## src/rtl/spdif_frame_tx_if.sv

```systemverilog
// Sample-pair handshake bundle for the S/PDIF frame transmitter.
// master = sample source, slave = transmitter.
interface spdif_frame_tx_if #(
    parameter int SAMPLE_W = 24
);
    logic                s_valid;
    logic                s_ready;
    logic [SAMPLE_W-1:0] s_left;
    logic [SAMPLE_W-1:0] s_right;

    modport master (output s_valid, s_left, s_right, input s_ready);
    modport slave  (input s_valid, s_left, s_right, output s_ready);
endinterface

```

## src/rtl/spdif_frame_tx.sv

```systemverilog
// IEC 60958 consumer transmitter: builds 192-frame blocks from PCM pairs
// and biphase-mark encodes them onto spdif_o, one UI per CLK_DIV clocks.
module spdif_frame_tx #(
    parameter int SAMPLE_W = 24,
    parameter int CLK_DIV  = 2
) (
    input  logic               iClk,
    input  logic               rst_n,
    input  logic               en,
    spdif_frame_tx_if.slave    s,
    input  logic [39:0]        cs_bits,
    output logic               spdif_o,
    output logic               frame_start,
    output logic               block_start,
    output logic               underrun
);
    localparam int DW = (CLK_DIV > 1) ? $clog2(CLK_DIV) : 1;
    localparam logic [DW-1:0] DIV_LAST = DW'(CLK_DIV - 1);

    typedef enum logic {IDLE, TX} state_t;

    state_t              state;
    logic [DW-1:0]       div;
    logic [6:0]          ui;      // bit 6 selects subframe B
    logic [7:0]          frame;
    logic                hold_full;
    logic [SAMPLE_W-1:0] hold_l, hold_r;
    logic [23:0]         aud_a, aud_b;
    logic                v_bit;
    logic                pre_lvl;

    logic        load, xfer, c_bit, data_bit, pre_ref, nxt;
    logic [4:0]  slot;
    logic [7:0]  pre_pat;
    logic [23:0] aud;
    logic [31:0] word;

    assign s.s_ready = !hold_full;
    assign xfer      = s.s_valid && !hold_full;
    assign load      = (state == TX) && en && (div == '0) && (ui == '0);

    assign slot    = ui[5:1];
    assign pre_pat = ui[6] ? 8'b11100100 : ((frame == 8'd0) ? 8'b11101000 : 8'b11100010);
    assign c_bit   = (frame < 8'd40) ? cs_bits[frame[5:0]] : 1'b0;
    assign aud     = ui[6] ? aud_b : aud_a;
    // Slots 4..31 as bits 0..27; top nibble pads the index range of slots 0..3.
    assign word     = {4'b0, ^{c_bit, v_bit, aud}, c_bit, 1'b0, v_bit, aud};
    assign data_bit = word[slot - 5'd4];
    assign pre_ref  = (ui[5:0] == 6'd0) ? spdif_o : pre_lvl;

    always_comb begin
        nxt = spdif_o;
        if (ui[5:0] < 6'd8)
            nxt = pre_pat[~ui[2:0]] ^ pre_ref;
        else if (!ui[0])
            nxt = ~spdif_o;
        else
            nxt = spdif_o ^ data_bit;
    end

    always_ff @(posedge iClk or negedge rst_n) begin
        if (!rst_n) begin
            state       <= IDLE;
            div         <= '0;
            ui          <= '0;
            frame       <= '0;
            spdif_o     <= 1'b0;
            frame_start <= 1'b0;
            block_start <= 1'b0;
            underrun    <= 1'b0;
            hold_full   <= 1'b0;
            hold_l      <= '0;
            hold_r      <= '0;
            aud_a       <= '0;
            aud_b       <= '0;
            v_bit       <= 1'b0;
            pre_lvl     <= 1'b0;
        end else begin
            frame_start <= load;
            block_start <= load && (frame == 8'd0);
            underrun    <= load && !hold_full;
            if (load) begin
                if (hold_full) begin
                    aud_a <= 24'(hold_l) << (24 - SAMPLE_W);
                    aud_b <= 24'(hold_r) << (24 - SAMPLE_W);
                    v_bit <= 1'b0;
                end else begin
                    aud_a <= '0;
                    aud_b <= '0;
                    v_bit <= 1'b1;
                end
            end
            // No bypass: a pair taken on the load edge waits for the next frame.
            if (load && hold_full) begin
                hold_full <= 1'b0;
            end else if (xfer) begin
                hold_full <= 1'b1;
                hold_l    <= s.s_left;
                hold_r    <= s.s_right;
            end
            case (state)
                IDLE: begin
                    spdif_o <= 1'b0;
                    if (en) begin
                        state <= TX;
                        div   <= '0;
                        ui    <= '0;
                        frame <= '0;
                    end
                end
                TX: begin
                    if (!en) begin
                        state   <= IDLE;
                        spdif_o <= 1'b0;
                        div     <= '0;
                        ui      <= '0;
                        frame   <= '0;
                    end else begin
                        if (div == '0) begin
                            spdif_o <= nxt;
                            if (ui[5:0] == 6'd0) pre_lvl <= spdif_o;
                        end
                        if (div == DIV_LAST) begin
                            div <= '0;
                            ui  <= ui + 7'd1;
                            if (ui == 7'd127)
                                frame <= (frame == 8'd191) ? 8'd0 : frame + 8'd1;
                        end else begin
                            div <= div + DW'(1);
                        end
                    end
                end
                default: state <= IDLE;
            endcase
        end
    end
endmodule

```

## src/flat_wrapper.sv

```systemverilog
// flat-port wrapper written by rule: the top's interface ports become plain ports
module spdif_frame_tx_flat 
#(
    parameter int SAMPLE_W = 24,
    parameter int CLK_DIV  = 2
)
  (iClk, rst_n, en, cs_bits, spdif_o, frame_start, block_start, underrun, s_s_valid, s_s_left, s_s_right, s_s_ready);
  spdif_frame_tx_if #(.SAMPLE_W(SAMPLE_W)) s_i ();
  input  logic iClk;
  input  logic rst_n;
  input  logic en;
  input  logic [39:0] cs_bits;
  output logic spdif_o;
  output logic frame_start;
  output logic block_start;
  output logic underrun;
  input wire logic [$bits(s_i.s_valid)-1:0] s_s_valid;
  input wire logic [$bits(s_i.s_left)-1:0] s_s_left;
  input wire logic [$bits(s_i.s_right)-1:0] s_s_right;
  output wire logic [$bits(s_i.s_ready)-1:0] s_s_ready;
  assign s_i.s_valid = s_s_valid;
  assign s_i.s_left = s_s_left;
  assign s_i.s_right = s_s_right;
  assign s_s_ready = s_i.s_ready;
  spdif_frame_tx #(.SAMPLE_W(SAMPLE_W), .CLK_DIV(CLK_DIV)) u_core (.iClk(iClk), .rst_n(rst_n), .en(en), .s(s_i), .cs_bits(cs_bits), .spdif_o(spdif_o), .frame_start(frame_start), .block_start(block_start), .underrun(underrun));
endmodule
```

## config.mk

```make
export PLATFORM = asap7
export DESIGN_NAME = spdif_frame_tx_flat
export DESIGN_NICKNAME = d
export VERILOG_FILES = /design/src/rtl/spdif_frame_tx_if.sv /design/src/rtl/spdif_frame_tx.sv /design/src/flat_wrapper.sv
export SDC_FILE = /design/constraint.sdc
export NUM_CORES = 1
export LEC_CHECK = 0
export ABC_AREA = 0
export BUFFER_PORTS_ARGS = -buffer_cell BUFx2_ASAP7_75t_R
export CAP_MARGIN = 15
export CORE_MARGIN = 0.5
export CORE_UTILIZATION = 64
export CORNER = BC
export DETAILED_ROUTE_END_ITERATION = 16
export GPL_TIMING_DRIVEN = 0
export PLACE_DENSITY = 0.85
export SETUP_SLACK_MARGIN = 20.0
export SLEW_MARGIN = 10
export SYNTH_ARGS = -nofsm -noshare
export SYNTH_HDL_FRONTEND = slang
export SYNTH_SLANG_ARGS = --single-unit
```

## constraint.sdc

```tcl
# times in ps, capacitances in fF
create_clock -name iClk -period 500 [get_ports iClk]
set_input_delay 75 -clock iClk [delete_from_list [all_inputs] [get_ports iClk]]
set_output_delay 75 -clock iClk [all_outputs]
set_load 0.5 [all_outputs]
```

==> out/qor.yml, run 1 <==
drtPass1Iterations: 4
holdCritPathClass: "input pin to flop"
postLayoutCellArea_um2: 126
r2r_slack_ps: 181
clock_buffers_created_by_tritoncts: 17
outcome: "finished clean"
static-leakage-power_nw: 66.1
timing_worst_setup_path_type: "flop to flop"
diodes: 0
final_number_of_max_transition_violations: 0
clock_latency_ps: 63
finalSetupViolations: 0
cts_max_path_buffers: 2
groute.usage.overall_pct: 14.3
postSynthAreaPerCell_um2: 0.143
achievable-frequency_mhz: 3140
unrepaired_setup_endpoints_after_global_routing: "false"
maxSlewHeadroom_pct: 69.6
detail-route-antenna-nets: 0
floorplan.die_area_um2: 192
number_of_global_route_vias_before_repair: 7490
cts.sink_count: 120
die_height_um: 13.9
rows: 47
ys_dominant_reg_cell: "DFFASRHQNx1_ASAP7_75t_R"
maxCapViolCount: 0
drt_wl_total_um: 2170
min_period_over_period_pct: 63.7
placement.io_buffers: 96
initial_core_util_pct: 65.1
yosysSeqAreaShare_pct: 43.0
number_of_failing_hold_endpoints_at_the_final_stage: 0
setup_slack_ps: 181
placed_cell_area_um2: 121
worstSetupStartpointType: "flop"
worstMarginPinSlew_ps: 97.2
finalNetCount: 1068
post_synthesis_sequential_element_count: 120
core_um2: 162
first_pass_grt_wire_length_um: 3550
cp.required_ps: 547
clk_pin_slew_worst_paths_ps: 11
drt-wirelength-per-cell_um: 2.00
drt_iter0_markers: 284
setup.worst_path.end_class: "flop"
fin_hold_ws_ps: 15.6
totalNegativeSetupSlack_ps: 0
tritoncts: "done"
utilization_pct: 77.8
p_per_area_mw_per_mm2: 15000
synthesized_area_um2: 106
synth_cells: 740
max-vdd-ir-drop_uv: 4550
post_cts_hold_buffer_count: 0
post_cts_resize_count: 0
synth.distinct_cells: 39
detailed_placement_hpwl_um: 1710
final.setup_skew_ps: 4.35
root_buffer: "BUFx4_ASAP7_75t_R"
critical_path_arrival_ps: 365
async_flop_share_pct: 100
placement.setup.worst_slack_ps: 175
die_width_um: 13.9
area_growth_syn_to_layout_pct: 19.5
via_per_inst: 7.25
grt_max_degree: 51
via_count: 7855
drive_above_1_share_pct: 32.4
critPathMaxFanout: 4
synthesis.yosys.warnings: 1
period_needed_ps: 319
cts_post_setup_buffers_inserted: 0
ioPinCount: 97
place.gp.congestion: 0.679
detail_route.drc_violations: 0
ctsHtreeMaxLevel: 4
grt_overflow_total: 0
## path summary, 6_finish.rpt
| path | startpoint | end | cells after the start |
|---|---|---|---|
| max | u_core.aud_a[23]$_DFFE_PN0P_ | u_core.spdif_o$_DFFE_PN0P_ | 11 |
| min | en | u_core.state$_DFF_PN0_ | 1 |
| max reg2reg | u_core.aud_a[23]$_DFFE_PN0P_ | u_core.spdif_o$_DFFE_PN0P_ | 11 |
| min reg2reg | u_core.aud_a[4]$_DFFE_PN0P_ | u_core.aud_a[4]$_DFFE_PN0P_ | 1 |
| max in group asynchronous | rst_n | u_core.frame[6]$_DFFE_PN0P_ | 2 |
| min in group asynchronous | rst_n | u_core.hold_l[0]$_DFFE_PN0P_ | 1 |
## worst max-delay path, cell delays in order, from the launching register on
cell	delay [ps]
DFFASRHQNx1_ASAP7_75t_R	55
XNOR2x2_ASAP7_75t_R	30
AND2x2_ASAP7_75t_R	18
OR4x1_ASAP7_75t_R	31
OA211x2_ASAP7_75t_R	30
OR3x1_ASAP7_75t_R	24
OA211x2_ASAP7_75t_R	27
OR4x1_ASAP7_75t_R	28
AO31x2_ASAP7_75t_R	14
AO21x1_ASAP7_75t_R	17
XNOR2x1_ASAP7_75t_R	10
AO21x2_ASAP7_75t_R	17
## final cells by class
class	instances	area, um^2
multi-input cells	523	54.2
flip-flops and latches	120	45.5
fillers	748	36.0
repair buffers	98	7.65
tie cells	120	5.25
clock buffers	23	4.21
plain buffers	48	3.86
well taps	94	2.74
inverters	48	2.17
clock inverters	9	0.802
## cells by family after synthesis
logic type             Yosys count  synth area share, %
buffers and inverters           96                 5.70
AO/OA/AOI/OAI                  212                 23.1
XOR/XNOR                        28                 4.26
AND/OR/NAND/NOR                283                 23.9
other                            1               0.0413
flip-flops                     120                 43.0
## layout by cell type, fill, tap and decap left out, types with 3 or more instances in the layout
master                   instances
AND2x2_ASAP7_75t_R              33
AND2x4_ASAP7_75t_R               3
AND3x1_ASAP7_75t_R              14
AND4x1_ASAP7_75t_R               6
AO211x2_ASAP7_75t_R              8
AO21x1_ASAP7_75t_R              70
AO22x1_ASAP7_75t_R               4
AO32x1_ASAP7_75t_R               3
AO33x2_ASAP7_75t_R               8
AOI211x1_ASAP7_75t_R             5
AOI21x1_ASAP7_75t_R              5
BUFx10_ASAP7_75t_R              16
BUFx2_ASAP7_75t_R              140
BUFx8_ASAP7_75t_R                4
DFFASRHQNx1_ASAP7_75t_R        120
INVx1_ASAP7_75t_R               46
INVx4_ASAP7_75t_R                4
INVx5_ASAP7_75t_R                4
NAND2x1_ASAP7_75t_R             73
NOR2x1_ASAP7_75t_R              57
OA211x2_ASAP7_75t_R             34
OA21x2_ASAP7_75t_R              11
OAI21x1_ASAP7_75t_R             56
OAI22x1_ASAP7_75t_R              4
OR2x2_ASAP7_75t_R               12
OR3x1_ASAP7_75t_R               71
OR4x1_ASAP7_75t_R               10
TIEHIx1_ASAP7_75t_R            120
XNOR2x2_ASAP7_75t_R             20
XOR2x2_ASAP7_75t_R               7
## stage by stage
| step | power (mW) | instances |
|---|---|---|
| after floorplan | 1.37 | 859 |
| after global placement | 1.47 | 1049 |
| after detailed placement | 1.49 | 1051 |
| after CTS | 1.89 | 1083 |
| after global routing | 1.95 | 1083 |
| final | 1.90 | 1083 |
## where the power goes
group | total (mW) | switching (mW) | leakage [nW] | internal [mW]
clock | 0.400 | 0.160 | 4.51 | 0.241
combinational | 0.839 | 0.376 | 48.4 | 0.463
sequential | 0.657 | 0.143 | 13.2 | 0.514
## state kept, by name (all words and copies together), names as in the netlist
name / cells
u_core.frame: 8
u_core.hold_r: 24
u_core.aud_b: 24
u_core.spdif_o: 1
u_core.ui: 7
u_core.aud_a: 24
u_core.underrun: 1
u_core.state: 1
u_core.v_bit: 1
u_core.pre_lvl: 1
u_core.hold_full: 1
u_core.block_start: 1
u_core.frame_start: 1
u_core.hold_l: 24
u_core.div: 1
## cell usage after synthesis, types with 6 or more instances
library cell | number | area share [%]
NOR2x1_ASAP7_75t_R | 57 | 4.7
DFFASRHQNx1_ASAP7_75t_R | 120 | 43
AND3x1_ASAP7_75t_R | 14 | 1.2
XOR2x2_ASAP7_75t_R | 7 | 1.1
AND4x1_ASAP7_75t_R | 6 | 0.58
AO33x2_ASAP7_75t_R | 8 | 1.1
OR3x1_ASAP7_75t_R | 71 | 5.9
NAND2x1_ASAP7_75t_R | 73 | 6.0
XNOR2x2_ASAP7_75t_R | 20 | 3.0
INVx1_ASAP7_75t_R | 46 | 1.9
AO21x1_ASAP7_75t_R | 70 | 5.8
OAI21x1_ASAP7_75t_R | 56 | 6.2
OA21x2_ASAP7_75t_R | 11 | 1.1
AND2x2_ASAP7_75t_R | 33 | 2.7
OR2x2_ASAP7_75t_R | 12 | 0.99
OR4x1_ASAP7_75t_R | 10 | 0.96
AO211x2_ASAP7_75t_R | 8 | 1.8
BUFx2_ASAP7_75t_R | 43 | 3.0
OA211x2_ASAP7_75t_R | 34 | 3.7
## routing by layer
layer | wire length (um) | track usage [%]
M5 | 74 | 4.24
M6 | 0 | 0
M2 | 698 | 31.3
M4 | 255 | 3.76
M3 | 1140 | 30.6
M7 | 0 | 0
Power figures use the tool's default switching activity.
==> run 2, diff against run 1 <==
- ABC_AREA: 0 -> 1
- CORE_UTILIZATION: 64 -> 59
- PLACE_DENSITY: 0.85 -> 0.79
- clock period: 500 -> 305 ps (I/O delays scaled with it)
==> run 2 against run 1 <==
  * The flow now finishes with violations (setup timing)
  * Cell area grew 1.1%
  * Wire length shrank 5.5%
  * Utilization shrank 2.1 points
  * Sequential power grew 57%
  * Register-to-register slack lost 190 ps
  * Clock skew shrank 0.35 ps
  * Count of clock-buffer cells in the layout is the same
  * Critical path depth grew 4
  * Fmax grew 1.8%
  * Critical endpoint unchanged
==> out/qor.yml, run 2 <==
maxSlewHeadroom_pct: 67.7
number_of_failing_hold_endpoints_at_the_final_stage: 0
drt_iter0_markers: 156
post_synthesis_sequential_element_count: 120
drtPass1Iterations: 3
grt_max_degree: 47
critPathSlowestCell: "DFFASRHQNx1_ASAP7_75t_R"
drive_above_1_share_pct: 31.5
final.setup_skew_ps: 4.00
synth_cells: 696
ioPinCount: 97
setup_slack_ps: -8.06
final-instance-count-excl-fill: 1110
placed_cells_incl_taps: 1009
postSynthAreaPerCell_um2: 0.146
achievable-frequency_mhz: 3190
core_um2: 169
detail_route.drc_violations: 0
maxCapViolCount: 0
setup.worst_path.start: "u_core.ui[6]$_DFFE_PN0P_"
synth.distinct_cells: 35
placed_cell_area_um2: 117
clock_latency_ps: 62
synthTopCellsByCount: "120 x DFFASRHQNx1_ASAP7_75t_R, 78 x AO21x1_ASAP7_75t_R, 73 x NAND2x1_ASAP7_75t_R, 72 x NOR2x1_ASAP7_75t_R, 69 x INVx1_ASAP7_75t_R"
yosysSeqAreaShare_pct: 44.9
finalNetCount: 1093
worstSetupStartpointType: "flop"
worstMarginPinSlew_ps: 103
synthesis.yosys.warnings: 1
cp.required_ps: 351
path_common_cell: "OAI21x1_ASAP7_75t_R"
synth_largest_type_area_fraction_pct: 44.9
detail-route-antenna-nets: 0
via_count: 7532
groute.usage.overall_pct: 13.3
rows: 48
violations_in_the_final_reports: "setup timing"
root_buffer: "BUFx4_ASAP7_75t_R"
grt_overflow_total: 0
finalSetupViolations: 1
ctsHtreeMaxLevel: 4
crit_chain: "BUFx12 > BUFx6f > AND2x2 > AO21x1 > XOR2x2 > XOR2x2 > XOR2x2 > OAI21x1 > OAI21x1 > AOI21x1 > NOR2x1 > OAI21x1 > AOI21x1 > OAI21x1 > NAND2x1"
commonest_cells_after_routing_fill_and_taps_aside: "183 x BUFx2_ASAP7_75t_R, 120 x DFFASRHQNx1_ASAP7_75t_R, 120 x TIEHIx1_ASAP7_75t_R, 77 x AO21x1_ASAP7_75t_R, 72 x NOR2x1_ASAP7_75t_R"
diodes: 0
static-leakage-power_nw: 64.6
async_flop_share_pct: 100
ys_dominant_reg_cell: "DFFASRHQNx1_ASAP7_75t_R"
setup.worst_path.end_class: "flop"
critPathMaxStageDelay_ps: 46
max-vdd-ir-drop_uv: 9370
r2r_slack_ps: -8
critical_path_arrival_ps: 359
drt-wirelength-per-cell_um: 1.84
drt_wl_total_um: 2050
clk_pin_slew_worst_paths_ps: 11
holdCritPathClass: "input pin to async pin"
worstReg2RegStart: "u_core.ui[6]$_DFFE_PN0P_"
area_growth_syn_to_layout_pct: 26.1
min_period_over_period_pct: 103
cts.sink_count: 120
period_needed_ps: 313
layout.cells.most_common: "BUFx2_ASAP7_75t_R"
clock_buffers_created_by_tritoncts: 17
placement.io_buffers: 96
cts_max_path_buffers: 2
first_pass_grt_wire_length_um: 3350
final_number_of_max_transition_violations: 0
die_height_um: 14.1
place.gp.congestion: 0.564
unrepaired_setup_endpoints_after_global_routing: "true"
floorplan.die_area_um2: 199
crit_buf_inv: 2
die_width_um: 14.1
post_synth_top_area_cell: "DFFASRHQNx1_ASAP7_75t_R"
initial_core_util_pct: 60.1
outcome: "finished with violations"
detailed_placement_hpwl_um: 1520
via_per_inst: 6.79
critPathMaxFanout: 10
synthesized_area_um2: 101
biggest_area_contributors_in_the_synthesized_netlist: "DFFASRHQNx1_ASAP7_75t_R 45%, OAI22x1_ASAP7_75t_R 6.9%, AO21x1_ASAP7_75t_R 6.7%"
postLayoutCellArea_um2: 128
post-synth-top-count-cell: "DFFASRHQNx1_ASAP7_75t_R"
crit_family: "compound AO/OA/AOI/OAI gates"
timing_worst_setup_path_type: "flop to flop"
p_per_area_mw_per_mm2: 24600
tritoncts: "done"
number_of_global_route_vias_before_repair: 7256
[run 2: cell count changes in the layout (fill, tap and decap cells not counted), moves of 21 or more]
cell / delta
OR3x1_ASAP7_75t_R: -70
OAI22x1_ASAP7_75t_R: +44
BUFx2_ASAP7_75t_R: +43
AOI21x1_ASAP7_75t_R: +33
OA211x2_ASAP7_75t_R: -32
INVx1_ASAP7_75t_R: +21
[run 2: what timing repair did]
| action | CTS | global route |
|---|---|---|
| pin swaps | 15 | 15 |
| gates resized for setup | 12 | 4 |
| cloned | 2 | 0 |
| endpoints found under the setup margin | 2 | 2 |
| setup buffers | 9 | 7 |
| hold buffers | 51 | 0 |
| endpoints found under the hold margin | 82 | 0 |
[run 2: per-stage QoR]
step                      hold slack, ps  worst slack [ps]  TNS, ps  total power [mW]  util [%]
after floorplan                     28.8              7.68        0              2.25         -
after global placement              38.6             -6.54    -10.9              2.40      69.0
after detailed placement            38.6             -9.31    -15.4              2.43      69.4
after CTS                           4.73             -3.74    -3.74              3.12      75.3
after global routing                1.48             -14.4    -14.4              3.23      75.8
final                              0.839             -8.06    -8.06              3.14      75.8
[run 2: metal layers]
metal	GRT usage, %	up-vias	routed length [um]
M7	0	-	0
M6	0	0	0
M5	3.27	0	54
M4	3.50	84	196
M3	27.9	510	1080
M2	30.6	4130	717
M1	-	2808	-
[run 2: cell type report]
class | count | area, um^2
fillers | 853 | 40.9
repair buffers | 167 | 13.2
clock buffers | 23 | 4.17
flip-flops and latches | 120 | 45.5
plain buffers | 41 | 3.56
clock inverters | 9 | 0.787
tie cells | 120 | 5.25
multi-input cells | 462 | 49.3
well taps | 96 | 2.80
inverters | 72 | 3.24
[run 2: where the power goes]
group	internal, mW	switching (mW)	leakage [nW]
Combinational	0.692	0.767	47.0
Clock	0.391	0.261	4.46
Sequential	0.813	0.215	13.2
[run 2: worst reg2reg max path: stages (launching register included)]
cell                     delay, ps
DFFASRHQNx1_ASAP7_75t_R         46
BUFx12_ASAP7_75t_R              25
BUFx6f_ASAP7_75t_R              20
AND2x2_ASAP7_75t_R              18
AO21x1_ASAP7_75t_R              21
XOR2x2_ASAP7_75t_R              28
XOR2x2_ASAP7_75t_R              27
XOR2x2_ASAP7_75t_R              29
OAI21x1_ASAP7_75t_R             12
OAI21x1_ASAP7_75t_R             15
AOI21x1_ASAP7_75t_R             11
NOR2x1_ASAP7_75t_R               9
OAI21x1_ASAP7_75t_R              9
AOI21x1_ASAP7_75t_R             11
OAI21x1_ASAP7_75t_R              8
NAND2x1_ASAP7_75t_R              9
[run 2: path summary, 6_finish.rpt]
| kind | cells past startpoint | endpoint |
|---|---|---|
| max | 15 | u_core.spdif_o$_DFFE_PN0P_ |
| min | 2 | u_core.hold_l[13]$_DFFE_PN0P_ |
| min reg2reg | 1 | u_core.aud_a[0]$_DFFE_PN0P_ |
| max reg2reg | 15 | u_core.spdif_o$_DFFE_PN0P_ |
| max in group asynchronous | 3 | u_core.hold_l[22]$_DFFE_PN0P_ |
| min in group iClk | 3 | u_core.hold_l[17]$_DFFE_PN0P_ |
[run 2: cell families (layout without fill, tap and decap cells)]
group	count (synthesis)	count (layout)	share of synthesized area [%]
flip-flops	120	120	44.9
XOR/XNOR	26	26	4.20
AND/OR/NAND/NOR	191	191	17.1
other	1	120	0.0432
AO/OA/AOI/OAI	245	245	27.1
buffers and inverters	113	312	6.68
==> run 3, diff against run 2 <==
- CORE_UTILIZATION: 59 -> 64
- PLACE_DENSITY: 0.79 -> 0.85
- clock period: 305 -> 380 ps (I/O delays scaled with it)
==> run 3 against run 2 <==
  * The flow now finishes without violations
  * Total power is 20% lower
  * Flip-flop and latch count unchanged
  * Register-to-register slack gained 65 ps
  * Combinational power is 23% lower
  * Sequential power is 20% lower
  * Global-route usage increased by 0.73 points
  * Setup slack better by 65 ps
  * Die area down 7.3%
  * Wire length shrank 3.1%
  * Fmax down 3.0%
  * Via count decreased by 4.2%
  * Utilization up 3.0 points
  * Largest cell class unchanged
==> out/qor.yml, run 3 (synthesis gave the netlist of run 2 again) <==
core_um2: 156
critPathMaxFanout: 10
fin_total_pwr_mw: 2.51
static-leakage-power_nw: 59.9
grt_util_m3_pct: 29.8
final.setup_skew_ps: 8.33
achievable-frequency_mhz: 3100
placement.io_buffers: 96
max-vdd-ir-drop_uv: 6920
clock_latency_ps: 65
ctsHtreeMaxLevel: 4
final_number_of_max_transition_violations: 0
use_m4_pct: 3.39
via_count: 7214
first_pass_grt_wire_length_um: 3260
via_per_inst: 6.95
drt_iter0_markers: 151
detail-route-antenna-nets: 0
place.gp.congestion: 0.575
maxCapViolCount: 0
root_buffer: "BUFx4_ASAP7_75t_R"
die_width_um: 13.6
unrepaired_setup_endpoints_after_global_routing: "false"
min_period_over_period_pct: 85.0
cts_post_setup_buffers_inserted: 0
diodes: 0
critical_path_arrival_ps: 367
outcome: "finished clean"
drive_above_1_share_pct: 25.8
crit_chain: "BUFx12f > BUFx6f > NAND2x1 > OAI21x1 > XOR2x2 > INVx1 > XOR2x2 > AOI21x1 > NOR2x1 > NAND2x1 > NAND3x1 > AOI21x1 > NOR2x1 > OAI21x1 > AOI21x1 > OAI21x1 > NAND2x1"
die_height_um: 13.6
rows: 46
ioPinCount: 97
setup.worst_path.end_class: "flop"
grt_overflow_total: 0
tritoncts: "done"
number_of_failing_hold_endpoints_at_the_final_stage: 0
critPathMaxStageDelay_ps: 53
finalNetCount: 1025
timing_worst_setup_path_type: "flop to flop"
holdCritPathClass: "input pin to async pin"
area_growth_syn_to_layout_pct: 20.9
finalSetupViolations: 0
period_needed_ps: 323
p_per_area_mw_per_mm2: 20500
cp.required_ps: 425
setup_slack_ps: 57.2
initial_core_util_pct: 65.1
clock_buffers_created_by_tritoncts: 17
commonest_cells_after_routing_fill_and_taps_aside: "131 x BUFx2_ASAP7_75t_R, 120 x DFFASRHQNx1_ASAP7_75t_R, 120 x TIEHIx1_ASAP7_75t_R, 78 x AO21x1_ASAP7_75t_R, 73 x NAND2x1_ASAP7_75t_R"
critPathSlowestCell: "DFFASRHQNx1_ASAP7_75t_R"
maxSlewHeadroom_pct: 72.2
worstMarginPinSlew_ps: 89.1
grtUsagem2_pct: 32.0
detailed_placement_hpwl_um: 1540
placement.setup.worst_slack_ps: 45.7
drtPass1Iterations: 4
layout.cells.most_common: "BUFx2_ASAP7_75t_R"
cts_max_path_buffers: 2
detail_route.drc_violations: 0
groute.usage.overall_pct: 14.1
grt_busiest_layer: "M2"
drt-wirelength-per-cell_um: 1.91
post_cts_resize_count: 0
floorplan.die_area_um2: 184
worstSetupStartpointType: "flop"
totalNegativeSetupSlack_ps: 0
drt_wl_total_um: 1980
grt_max_degree: 52
number_of_global_route_vias_before_repair: 7014
clk_pin_slew_worst_paths_ps: 11
cts.sink_count: 120
-- run 3: where the power goes --
| group | total, mW | internal, mW | switching, mW |
|---|---|---|---|
| clock | 0.561 | 0.338 | 0.223 |
| sequential | 0.823 | 0.652 | 0.171 |
| combinational | 1.13 | 0.527 | 0.604 |
-- run 3: stage by stage --
stage	std cells	area (um^2)	util (%)	hold WS, ps
6_report	1038	122	78.7	2.48
5_1_grt	1038	122	78.7	0.825
4_1_cts	1038	122	78.7	2.95
3_5_place_dp	1005	117	75.1	38.6
3_3_place_gp	1003	116	74.7	38.6
2_1_floorplan	815	107	-	37.4
-- run 3: final timing paths --
| check | from | end | slack, ps | depth (start not counted) |
|---|---|---|---|---|
| max | u_core.ui[6]$_DFFE_PN0P_ | u_core.spdif_o$_DFFE_PN0P_ | 57 | 17 |
| min | rst_n | u_core.hold_l[9]$_DFFE_PN0P_ | 2 | 1 |
| max reg2reg | u_core.ui[6]$_DFFE_PN0P_ | u_core.spdif_o$_DFFE_PN0P_ | 57 | 17 |
| min reg2reg | u_core.hold_r[18]$_DFFE_PN0P_ | u_core.aud_b[18]$_DFFE_PN0P_ | 34 | 1 |
| max in group asynchronous | rst_n | u_core.hold_l[15]$_DFFE_PN0P_ | 281 | 3 |
| min in group iClk | s_s_right[19] | u_core.hold_r[19]$_DFFE_PN0P_ | 4 | 2 |
-- run 3: repair_timing --
item | CTS | global route
endpoints found under the hold margin | 1 | 0
hold buffers | 1 | 0
endpoints found under the setup margin | 0 | 0
-- run 3: per-layer routing --
metal	part of all wire [%]	routed length (um)
M4	11	210
M2	33	653
M7	0	0
M5	3.5	70
M6	0	0
M3	53	1050
-- run 3: area by class of cell --
| cell class | count | area, um^2 |
|---|---|---|
| inverter | 72 | 3.19 |
| buffer | 41 | 3.57 |
| sequential | 120 | 45.5 |
| tie | 120 | 5.25 |
| tap | 92 | 2.68 |
| clock inverter | 10 | 1.20 |
| timing repair buffer | 99 | 7.73 |
| multi-input combinational | 462 | 49.0 |
| clock buffer | 22 | 4.36 |
| fill | 755 | 33.1 |
-- run 3: worst max-delay path: cells and delay by family (launching register included) --
kind / cells / cell delay, ps
AO/OA/AOI/OAI: 6 / 61
flip-flops: 1 / 53
XOR/XNOR: 2 / 61
AND/OR/NAND/NOR: 6 / 74
buffers and inverters: 3 / 52
